<file path="config.mk">
export PLATFORM = ihp-sg13g2
export DESIGN_NAME = addsub_result_accumulator
export DESIGN_NICKNAME = d
export VERILOG_FILES = /design/src/rtl/addsub_result_accumulator_pkg.sv /design/src/rtl/addsub_res_extend.sv /design/src/rtl/addsub_result_accumulator.sv
export SDC_FILE = /design/constraint.sdc
export NUM_CORES = 1
export LEC_CHECK = 0
export BUFFER_PORTS_ARGS = -buffer_cell sg13g2_buf_4
export CAP_MARGIN = 20
export CORE_AREA = 18 18 108 111
export CTS_BUF_LIST = sg13g2_buf_2 sg13g2_buf_4 sg13g2_buf_8
export DETAILED_ROUTE_END_ITERATION = 7
export DIE_AREA = 0 0 126 129
export GPL_TIMING_DRIVEN = 0
export PLACE_DENSITY = 0.84
export SETUP_SLACK_MARGIN = 0.15
export SLEW_MARGIN = 0
export SYNTH_ARGS = -nofsm -noshare
export SYNTH_HDL_FRONTEND = slang
export SYNTH_SLANG_ARGS = --single-unit
</file>
<file path="constraint.sdc">
create_clock -name Clk -period 3.7 [get_ports Clk]
set_input_delay 0.74 -clock Clk [delete_from_list [all_inputs] [get_ports Clk]]
set_output_delay 0.74 -clock Clk [all_outputs]
set_load 0.005 [all_outputs]
</file>
<file path="src/rtl/addsub_result_accumulator_pkg.sv">
// Shared types for the add/sub result accumulator: FSM states, op encoding
// and the burst counter width helper.
package addsub_result_accumulator_pkg;

    typedef enum logic {
        ACCUM = 1'b0,
        DRAIN = 1'b1
    } state_t;

    localparam logic OP_ADD = 1'b1;
    localparam logic OP_SUB = 1'b0;

    // A one-result burst still needs a 1-bit counter to keep widths legal.
    function automatic int cnt_width(input int burst_len);
        return (burst_len <= 1) ? 1 : $clog2(burst_len);
    endfunction

endpackage

</file>
<file path="src/rtl/addsub_res_extend.sv">
// Widens an (N+1)-bit adder/subtractor result to ACC_W bits: add results
// are carry-extended unsigned, sub results are sign-extended. Pure combinational.
module addsub_res_extend
    import addsub_result_accumulator_pkg::*;
#(
    parameter int N     = 8,
    parameter int ACC_W = 16
) (
    input  logic [N:0]       res,
    input  logic             add_sub,
    output logic [ACC_W-1:0] ext
);

    always_comb begin
        if (add_sub == OP_ADD) begin
            ext = {{(ACC_W-N-1){1'b0}}, res};
        end else begin
            ext = {{(ACC_W-N-1){res[N]}}, res};
        end
    end

endmodule

</file>
<file path="src/rtl/addsub_result_accumulator.sv">
// Sums BURST_LEN add/sub results into a signed accumulator and hands the total
// downstream over valid/ready; ADDSUB_ACC_SAT_EN selects saturation instead of wrap.
module addsub_result_accumulator
    import addsub_result_accumulator_pkg::*;
#(
    parameter int N         = 8,
    parameter int ACC_W     = 16,
    parameter int BURST_LEN = 4
) (
    input  logic             Clk,
    input  logic             Rst_N,
    input  logic [N:0]       In_Res,
    input  logic             In_Add_Sub,
    input  logic             In_Valid,
    output logic             In_Ready,
    input  logic             Clr,
    output logic [ACC_W-1:0] Sum_Out,
    output logic             Sum_Ovf,
    output logic             Sum_Valid,
    input  logic             Sum_Ready
);

    localparam int            CW   = cnt_width(BURST_LEN);
    localparam logic [CW-1:0] LAST = CW'(BURST_LEN - 1);

    state_t           state;
    state_t           state_nxt;
    logic [ACC_W-1:0] acc;
    logic [ACC_W-1:0] ext;
    logic [ACC_W-1:0] sum_raw;
    logic [ACC_W-1:0] acc_nxt;
    logic [CW-1:0]    cnt;
    logic             ovf;
    logic             step_ovf;
    logic             accept;
    logic             last;

    addsub_res_extend #(
        .N     (N),
        .ACC_W (ACC_W)
    ) u_extend (
        .res     (In_Res),
        .add_sub (In_Add_Sub),
        .ext     (ext)
    );

    assign sum_raw  = acc + ext;
    // Signed overflow: both addends share a sign the result does not.
    assign step_ovf = (acc[ACC_W-1] == ext[ACC_W-1]) && (sum_raw[ACC_W-1] != acc[ACC_W-1]);

`ifdef ADDSUB_ACC_SAT_EN
    always_comb begin
        acc_nxt = sum_raw;
        if (step_ovf) begin
            acc_nxt = acc[ACC_W-1] ? {1'b1, {(ACC_W-1){1'b0}}} : {1'b0, {(ACC_W-1){1'b1}}};
        end
    end
`else
    assign acc_nxt = sum_raw;
`endif

    always_ff @(posedge Clk or negedge Rst_N) begin
        if (!Rst_N) begin
            state <= ACCUM;
        end else begin
            state <= state_nxt;
        end
    end

    always_comb begin
        state_nxt = state;
        In_Ready  = 1'b0;
        Sum_Valid = 1'b0;
        accept    = 1'b0;
        last      = 1'b0;
        case (state)
            ACCUM: begin
                In_Ready = 1'b1;
                accept   = In_Valid && !Clr;
                last     = accept && (cnt == LAST);
                if (last) begin
                    state_nxt = DRAIN;
                end
            end
            DRAIN: begin
                Sum_Valid = 1'b1;
                if (Sum_Ready) begin
                    state_nxt = ACCUM;
                end
            end
            default: state_nxt = ACCUM;
        endcase
        if (Clr) begin
            state_nxt = ACCUM;
        end
    end

    always_ff @(posedge Clk or negedge Rst_N) begin
        if (!Rst_N) begin
            acc     <= '0;
            cnt     <= '0;
            ovf     <= 1'b0;
            Sum_Out <= '0;
            Sum_Ovf <= 1'b0;
        end else if (Clr) begin
            acc     <= '0;
            cnt     <= '0;
            ovf     <= 1'b0;
            Sum_Out <= '0;
            Sum_Ovf <= 1'b0;
        end else if (accept) begin
            if (last) begin
                Sum_Out <= acc_nxt;
                Sum_Ovf <= ovf | step_ovf;
                acc     <= '0;
                cnt     <= '0;
                ovf     <= 1'b0;
            end else begin
                acc <= acc_nxt;
                cnt <= cnt + CW'(1);
                ovf <= ovf | step_ovf;
            end
        end
    end

endmodule

</file>
==> results of run 1 <==
==> power breakdown <==
group	internal (W)	switching, W
sequential	0.000604	0.0000348
combinational	0.000124	0.000178
clock	0.0000915	0.0000933
total	0.000819	0.000306
==> cells by family (layout without fill, tap and decap cells) <==
| logic type | count (synthesis) | in the layout |
|---|---|---|
| buffers and inverters | 34 | 102 |
| xor gates and xnor gates | 21 | 21 |
| muxes | 6 | 6 |
| AOI/OAI and AO/OA | 79 | 79 |
| and+or+nand+nor | 158 | 158 |
| DFF | 37 | 37 |
==> synthesized netlist by cell type (2+ instances only) <==
cell type   n
a21o_1     14
a21oi_1    23
a221oi_1    2
a22oi_1     9
and2_1      4
and3_1      4
and4_1      4
buf_1      20
dfrbpq_1   37
inv_1      12
mux2_1      6
nand2_1    36
nand2b_1    5
nand3_1    19
nand3b_1    7
nand4_1    13
nor2_1     24
nor2_2      2
nor2b_1     5
nor3_1     14
nor4_1      3
o21ai_1    30
or2_1       6
or3_1       7
or4_1       2
xnor2_1    15
xor2_1      6
==> sequential cells by signal (all words and copies together), names as in the netlist <==
register	flops
Sum_Ovf	1
acc	16
Sum_Out	16
state	1
cnt	2
ovf	1
==> metal layers <==
metal | vias up | track usage | share of wire
Metal5 | - | 0 | 0.0021
Metal4 | 2 | 0.002737 | 0.082
Metal3 | 131 | 0.1271 | 0.40
Metal2 | 1219 | 0.2552 | 0.51
Metal1 | 1344 | - | -
==> critical path, stage by stage <==
cell and delay [ps]:
buf_4 60, nor2b_1 120, and3_1 110, buf_1 70
buf_1 140, nor2_1 310, nand2_1 340, buf_1 180
buf_1 210, nor3_1 160, a21o_1 100
==> how the worst min path moves through the flow <==
stage	cells past startpoint	slack, ps	end
after floorplan	2	260	ovf$_DFFE_PN0P_
after global placement	2	280	ovf$_DFFE_PN0P_
after detailed placement	2	280	ovf$_DFFE_PN0P_
after CTS	2	300	ovf$_DFFE_PN0P_
after global routing	2	310	ovf$_DFFE_PN0P_
final	2	290	ovf$_DFFE_PN0P_
==> metrics by stage <==
stage / hold WS (ps) / setup slack, ps / power, W
2_1_floorplan: 263.4 / 1695 / 0.0008509
3_3_place_gp: 280.5 / 1247 / 0.0009177
3_5_place_dp: 285.0 / 1090 / 0.0009396
4_1_cts: 295.8 / 1329 / 0.001123
5_1_grt: 310.6 / 1143 / 0.001179
6_report: 294.1 / 1271 / 0.001125
==> final cells by class <==
cell class / count / area (sq um) / share of cell area
clock inverters: 3 / 16.33 / 0.002957
repair buffers: 56 / 624.2 / 0.1130
flip-flops and latches: 37 / 1813 / 0.3282
inverters: 12 / 65.32 / 0.01183
multi-input cells: 264 / 2691 / 0.4872
plain buffers: 22 / 183.3 / 0.03318
clock buffers: 9 / 130.6 / 0.02365
==> cell usage in the layout (no fill, tap or decap), types with 7 or more instances in the layout <==
master,instances
buf_1,46
nand4_1,13
xnor2_1,15
nand3_1,19
dfrbpq_1,37
o21ai_1,30
nand3b_1,7
nor3_1,14
a21oi_1,23
a21o_1,14
or3_1,7
nor2_1,24
inv_1,15
a22oi_1,9
nand2_1,36
buf_4,40
==> run summary, run 1 <==
outcome: finished clean
top cell type's share of synthesized area: 0.3815
DR DRC count: 0
fmax: 411.8 MHz
area leader, netlist: dfrbpq_1
largest net degree at the start of global routing: 9
DR WL Metal3: 4.152 mm
Setup Skew: 5.809 ps
Placer Congestion: 0.4865
Hold Crit Start: ovf$_DFFE_PN0P_
Yosys reg bits: 37
Max FO, Critical Path: 8
Max Transition Viols Final: 0
mean cell area of the mapped netlist: 14.18 sq um
final std cells w/o fill: 403
Worst R2R End: acc[6]$_DFFE_PN0P_
Post-Syn Area: 4752 sq um
initial antenna violation count: 0
DRT iter0 DRCs: 253
n_diodes: 0
Die Span Y: 129 microns
Crit. End Element: flip-flop
RSZ-0062 raised after global routing: no
wire length on Metal2: 5.242 mm
compound-cell area share of the yosys netlist: 0.1683
CP startpoint kind: input port
Slew @ Worst Pin: 336.8 ps
# fillers: 425
antenna-violating nets left: 0
Final Core Density: 0.6783
Period minus WS final: 2429 ps
CTS tree: done
reg2reg setup slack: 1650 ps
DP Cell Count: 391
CP Capture Point: acc[6]$_DFFE_PN0P_
setup violators final: 0
Simple-Gate Fraction of Synth Area: 0.3108
dpl cell area: 5376 sq um
CTS Sinks: 37
fraction of layout cells with a size suffix above 1: 0.1166
CTS H-tree lvls: 3
largest family of logic cells by synthesized area: simple AND/OR/NAND/NOR gates
Clock transition at path regs: 40 ps
Syn. warnings: 1
CP Data Required Time: 3810 ps
# IOs: 34
Routed wire per std cell: 25.46 microns
later-pin clock latency in the skew report: 230 ps
multiplexer share of the synthesized area: 0.02291
vias in the first global route: 2,584
Register-to-Register Path Depth: 10
well tap count: 0
Final period util: 0.6564
area grow syn2layout: 16.23%
P_leak: 192.8 nW
Min-Delay Path Class: flip-flop to flip-flop
hold buffers post-CTS: 0
# rows: 24
Post-CTS Resized: 0
CTS Root Cell: buf_4
total nets after synthesis: 350
Total Routing Usage GR: 0.09152
Crit Path Category: input port to flip-flop
Worst slew margin: 0.8657
Worst Path Arrival: 2540 ps
CTS buffer count: 9
max cap viols: 0
RR Startpoint: state$_DFF_PN0_
Gate Count Post-Synth: 335
Longest Clk Path Bufs: 2
via/cell ratio: 6.690
top post-synthesis cells by area: dfrbpq_1 38%, o21ai_1 5.7%, nand2_1 5.5%, xnor2_1 4.6%, a21oi_1 4.4%
Metal4 Wirelength: 843 microns
count of input and output buffers: 30
final wirelength: 10.26 mm
postcts setup bufs: 0
total grt overflow: 0
Core ar.: 8143 sq um
pwr dens: 203.7 nW/um^2
die area: 16,250 sq um
xor/xnor cell area share of the yosys netlist: 0.06415
Final Hold Fails: 0
Pre-Repair DR Iteration Count: 4
global-route wire length before repair: 16.36 mm
DPL Wire Length: 8.061 mm
Seq/Total Area, Yosys: 0.3815
Synth cell types: 33
via count of the routed design: 2,696
CP startpoint: In_Valid
Worst IR Drop VDD: 2380 uV
Initial Util: 0.5836
nets@finish: 417
Top FF cell, synth: dfrbpq_1
Design Area, Final: 5523 sq um
Die X: 126 microns
total negative slack: 0 ps
max-fanout violation count: 0
(Power assumes the default switching activity.)
==> inputs of run 2 (changes only) <==
- ABC_AREA: not set -> 1
- CORE_AREA: 18 18 108 111 -> 18 18 100 103
- DIE_AREA: 0 0 126 129 -> 0 0 118 121
- PLACE_DENSITY: 0.84 -> 0.83
- clock period: 3.7 -> 2.5 ns (I/O delays scaled with it)
==> run 2 against run 1 <==
Compared with the run above:
- utilization shrank 1.5 points
- cell count is 20% lower
- wire length down 33%
- clock-buffer cell count is the same
- first-iteration DRC count shrank 72%
- critical path type unchanged
- final area decreased by 19%
- largest power group unchanged
- critical endpoint is now ovf$_DFFE_PN0P_
- highest routed layer is now Metal4
- sequential share of layout area up 7.5 points
- via count down 30%
- largest cell class is now registers
==> run summary, run 2 <==
P_leak: 171.8 nW
pwr dens: 350.0 nW/um^2
area grow syn2layout: 18.84%
outcome: finished clean
total nets after synthesis: 278
final wirelength: 6.861 mm
Synth cell types: 25
postcts setup bufs: 0
largest net degree at the start of global routing: 9
Pre-Repair DR Iteration Count: 4
DR DRC count: 0
Longest Clk Path Bufs: 2
global-route wire length before repair: 11.10 mm
CTS Sinks: 37
total grt overflow: 0
Simple-Gate Fraction of Synth Area: 0.2608
Syn. warnings: 1
DRT iter0 DRCs: 70
Crit Path Category: input port to flip-flop
fmax: 496.6 MHz
compound-cell area share of the yosys netlist: 0.1510
Post-synth top cells: 54 x nand2_1, 43 x o21ai_1, 37 x dfrbpq_1
total negative slack: 0 ps
mean cell area of the mapped netlist: 14.39 sq um
Slew @ Worst Pin: 243.1 ps
Die X: 118 microns
count of input and output buffers: 32
Min-Delay Path Class: flip-flop to flip-flop
setup violators final: 0
Critical Path Stages: 21
nets@finish: 335
Core ar.: 6786 sq um
CTS H-tree lvls: 3
max-fanout violation count: 0
antenna-violating nets left: 0
family with the most delay on the worst path: simple AND/OR/NAND/NOR gates
most frequent CP cell: nand2_2
Total Routing Usage GR: 0.07085
Yosys reg bits: 37
CP Data Required Time: 2600 ps
most common cell after layout, fill and taps aside: nand2_1
n_diodes: 0
RSZ-0062 raised after global routing: no
biggest cell delay along the critical path: 180 ps
Worst IR Drop VDD: 4011 uV
Power Total: 0.001574 W
DPL Wire Length: 5.482 mm
CP Cell Sequence: buf_4, nand2_2, o21ai_1, nand2_2, nand2_2, nand2_2, nand2_2, nand2_2, nand2_2, nand3_1, nand2_2, nand4_1, nand2_2, nand3_1, nand2_2, nand3_1, nor2_1, nor2_1, nand2_2, nand2_1, o21ai_1
CP startpoint kind: input port
Register-to-Register Path Depth: 20
Worst slew margin: 0.9030
top-count cell post-synth: nand2_1
via/cell ratio: 5.894
xor/xnor cell area share of the yosys netlist: 0.03835
later-pin clock latency in the skew report: 230 ps
Post-CTS Resized: 0
area leader, netlist: dfrbpq_1
# rows: 22
# IOs: 34
Final period util: 0.8054
Routed wire per std cell: 21.37 microns
CTS Root Cell: buf_4
Max Transition Viols Final: 0
Crit. End Element: flip-flop
hold buffers post-CTS: 0
Final Hold Fails: 0
Setup Skew: 6.608 ps
fraction of layout cells with a size suffix above 1: 0.2056
most frequent cells in the layout: 54 x nand2_1, 43 x o21ai_1, 42 x buf_4
Post-Syn Area: 3785 sq um
Seq/Total Area, Yosys: 0.4789
max cap viols: 0
via count of the routed design: 1,892
largest family of logic cells by synthesized area: simple AND/OR/NAND/NOR gates
vias in the first global route: 1,851
die area: 14,280 sq um
Gate Count Post-Synth: 263
top cell type's share of synthesized area: 0.4789
Initial Util: 0.5578
Max FO, Critical Path: 4
CTS tree: done
CTS buffer count: 9
Die Span Y: 121 microns
Bufs and invs on worst path: 1
Slowest-stage cell, CP: o21ai_1
multiplexer share of the synthesized area: 0.004794
well tap count: 0
Placer Congestion: 0.4467
Clock transition at path regs: 40 ps
biggest registers after layout: Sum_Out: 16 flops, acc: 16 flops, cnt: 2 flops
Top FF cell, synth: dfrbpq_1
Period minus WS final: 2014 ps
Worst Path Arrival: 2110 ps
hold path cells: 2
initial antenna violation count: 0
top post-synthesis cells by area: dfrbpq_1 48%, nand2_1 10%, o21ai_1 10%, a21oi_1 4.1%, nand2_2 3.5%
# fillers: 344
-- run 2: report_power, final --
| part | switching (W) | total [W] | internal, W |
|---|---|---|---|
| combinational | 0.000172 | 0.000321 | 0.000149 |
| clock | 0.000141 | 0.000277 | 0.000135 |
| sequential | 0.0000462 | 0.000977 | 0.000930 |
-- run 2: worst reg2reg max path: cells and delay by family (launching register included) --
| kind | cells | stage delay, ps |
|---|---|---|
| flip-flops | 1 | 210 |
| AO/OA/AOI/OAI | 2 | 220 |
| AND/OR/NAND/NOR | 18 | 1330 |
-- run 2: final timing paths --
kind | start | to | slack (ps)
max | In_Res[0] | ovf$_DFFE_PN0P_ | 490
max in group asynchronous | Rst_N | acc[14]$_DFFE_PN0P_ | 1400
min in group asynchronous | Rst_N | acc[5]$_DFFE_PN0P_ | 610
min | acc[9]$_DFFE_PN0P_ | acc[9]$_DFFE_PN0P_ | 290
max reg2reg | acc[0]$_DFFE_PN0P_ | ovf$_DFFE_PN0P_ | 620
min reg2reg | acc[9]$_DFFE_PN0P_ | acc[9]$_DFFE_PN0P_ | 290
-- run 2: routing by layer --
layer   global-route usage  up-vias  routed length [microns]
Metal1                   -     1006                        -
Metal2              0.1937      833                     3811
Metal3              0.1030       53                     2780
Metal4                   0        0                      268
Metal5                   0        -                        0
-- run 2: final cells by class --
| class | count | area, sq um | share of cell area |
|---|---|---|---|
| flip-flops and latches | 37 | 1813 | 0.4030 |
| multi-input cells | 191 | 1722 | 0.3828 |
| repair buffers | 46 | 566.1 | 0.1259 |
| inverters | 28 | 190.5 | 0.04236 |
| clock buffers | 9 | 130.6 | 0.02904 |
| plain buffers | 7 | 59.88 | 0.01331 |
| clock inverters | 3 | 16.33 | 0.003630 |
-- run 2: cells by family (layout without fill, tap and decap cells) --
logic type	count (synthesis)	after routing
and+or+nand+nor	118	118
AOI/OAI and AO/OA	62	62
DFF	37	37
buffers and inverters	35	93
xor gates and xnor gates	10	10
muxes	1	1
-- run 2: stage by stage --
stage,worst slack (ps),instance area (sq um),hold WS (ps),util,std cells
after floorplan,577.9,3785,267.9,-,263
after global placement,342.3,4249,277.3,0.6262,295
after detailed placement,282.0,4351,281.7,0.6412,309
after CTS,523.9,4498,294.8,0.6628,321
after global routing,345.3,4498,310.7,0.6628,321
final,486.5,4498,293.9,0.6628,321
==> inputs of run 3 (changes only) <==
- CORE_AREA: 18 18 100 103 -> 18 18 104 107
- DIE_AREA: 0 0 118 121 -> 0 0 122 125
- PLACE_DENSITY: 0.83 -> 0.8
- clock period: 2.5 -> 1.7 ns (I/O delays scaled with it)
==> run 3 against run 2 <==
Compared with the run above:
- the flow now finishes with violations (negative setup slack)
- first-iteration DRC count grew 130%
- clock power up 48%
- critical path depth is 2 higher
- global-route usage up 1.1 points
- final area rose by 14%
- combinational power up 110%
- sequential cell count is the same
- sequential power up 47%
- largest power group unchanged
==> run summary, run 3 (same netlist as run 2, synthesis figures left out) <==
outcome: finished, violations left
failing checks: negative setup slack
total grt overflow: 0
Die X: 122 microns
fraction of layout cells with a size suffix above 1: 0.2571
# IOs: 34
count of input and output buffers: 32
biggest registers after layout: Sum_Out: 16 flops, acc: 16 flops, cnt: 2 flops
dpl cell area: 4351 sq um
Setup Skew: 6.721 ps
total negative slack: -1590 ps
pwr dens: 490.2 nW/um^2
initial antenna violation count: 0
DR DRC count: 0
P_leak: 179.1 nW
Final Core Density: 0.6893
largest net degree at the start of global routing: 9
Initial Util: 0.5095
PnR worst setup slack: -197.4 ps
antenna-violating nets left: 0
CP startpoint kind: flip-flop
DP Cell Count: 309
via count of the routed design: 2,237
max cap viols: 0
max-fanout violation count: 0
CTS tree: done
CTS H-tree lvls: 3
Max FO, Critical Path: 3
area grow syn2layout: 35.28%
Longest Clk Path Bufs: 2
Clock transition at path regs: 40 ps
most frequent cells in the layout: 66 x buf_1, 49 x nand2_1, 43 x o21ai_1
Max Transition Viols Final: 0
nets@finish: 399
die area: 15,250 sq um
Core ar.: 7428 sq um
Worst IR Drop VDD: 4553 uV
most frequent CP cell: buf_1
GRT Max-Usage Layer: Metal2
Slowest-stage cell, CP: dfrbpq_2
Worst slew margin: 0.9013
Final Hold Fails: 0
global-route wire length before repair: 13.80 mm
CTS Sinks: 37
later-pin clock latency in the skew report: 230 ps
# rows: 23
Metal3 Usage GRT: 0.1083
CP Cell Sequence: nand2_2, buf_1, buf_1, buf_1, buf_1, buf_1, buf_1, buf_1, buf_1, buf_1, buf_1, buf_1, buf_1, buf_1, buf_2, buf_2, buf_1, buf_1, buf_2, inv_4, a21oi_2, o21ai_1, o21ai_1
Crit Path Category: flip-flop to flip-flop
Final period util: 1.116
hold buffers post-CTS: 0
DPL Wire Length: 5.727 mm
Min-Delay Path Class: flip-flop to flip-flop
vias in the first global route: 2,152
Design Area, Final: 5120 sq um
n_diodes: 0
Die Span Y: 125 microns
Period minus WS final: 1897 ps
Metal4 Usage GRT: 0.001200
CTS buffer count: 9
Placer Congestion: 0.4397
Slew @ Worst Pin: 247.5 ps
CP Data Required Time: 1790 ps
Pre-Repair DR Iteration Count: 4
well tap count: 0
Routed wire per std cell: 22.54 microns
fmax: 527.0 MHz
RSZ-0062 raised after global routing: yes
DRT iter0 DRCs: 162
via/cell ratio: 5.810
Metal2 usage: 0.2305
most common cell after layout, fill and taps aside: buf_1
biggest cell delay along the critical path: 190 ps
final std cells w/o fill: 385
Crit. End Element: flip-flop
Worst Path Arrival: 1990 ps
# fillers: 373
setup violators final: 19
Total Routing Usage GR: 0.08195
final wirelength: 8.677 mm
CTS Root Cell: buf_4
[run 3: cell count changes in the layout (fill, tap and decap cells not counted), sizes merged]
cell,previous run,this run
buf,62,126
[run 3: what timing repair did]
item / 4_1_cts / 5_1_grt
setup buffers: 57 / 7
resized for setup: 17 / 20
setup endpoints to repair: 17 / 29
gates cloned: 0 / 0
pin swaps: 15 / 15
[run 3: area by class of cell]
class | count | area (sq um) | share of cell area
clock inverter | 3 | 16.33 | 0.003189
inverter | 28 | 196.0 | 0.03827
buffer | 7 | 61.69 | 0.01205
multi-input combinational | 191 | 1782 | 0.3480
clock buffer | 9 | 130.6 | 0.02551
sequential | 37 | 1816 | 0.3547
timing repair buffer | 110 | 1118 | 0.2183
[run 3: routing by layer]
layer / part of all wire / wire length, microns
Metal5: 0 / 0
Metal4: 0.063 / 549
Metal3: 0.36 / 3150
Metal2: 0.57 / 4977
[run 3: metrics by stage]
step | total power (W) | hold WS (ps) | worst slack, ps
floorplan | 0.001729 | 267.9 | -54.53
global placement | 0.001898 | 278.3 | -300.4
detailed placement | 0.001926 | 285.2 | -369.2
CTS | 0.002430 | 296.7 | -9.146
global route | 0.002634 | 306.2 | -331.5
finish | 0.002510 | 295.7 | -197.4
[run 3: path summary, 6_finish.rpt]
kind	startpoint	end	slack [ps]	cells past startpoint
worst max-delay path	acc[0]$_DFFE_PN0P_	acc[1]$_DFFE_PN0P_	-200	23
worst min register to register	Sum_Out[6]$_DFFE_PN0P_	Sum_Out[6]$_DFFE_PN0P_	300	2
worst max register to register	acc[0]$_DFFE_PN0P_	acc[1]$_DFFE_PN0P_	-200	23
worst min-delay path	Sum_Out[6]$_DFFE_PN0P_	Sum_Out[6]$_DFFE_PN0P_	300	2
min in group asynchronous	Rst_N	acc[15]$_DFFE_PN0P_	470	2
max in group asynchronous	Rst_N	Sum_Out[3]$_DFFE_PN0P_	660	4
[run 3: report_power, final]
| group | switching [W] | total (W) | internal, W |
|---|---|---|---|
| logic | 0.000327 | 0.000659 | 0.000332 |
| clock network | 0.000211 | 0.000411 | 0.000199 |
| registers | 0.0000709 | 0.00144 | 0.00137 |
| total | 0.000610 | 0.00251 | 0.00190 |
[run 3: worst max-delay path: cells and delay by family, from the launching register on]
kind / cells / cell delay, ps
DFF: 1 / 190
and+or+nand+nor: 1 / 40
buffers and inverters: 19 / 1270
AOI/OAI and AO/OA: 3 / 250
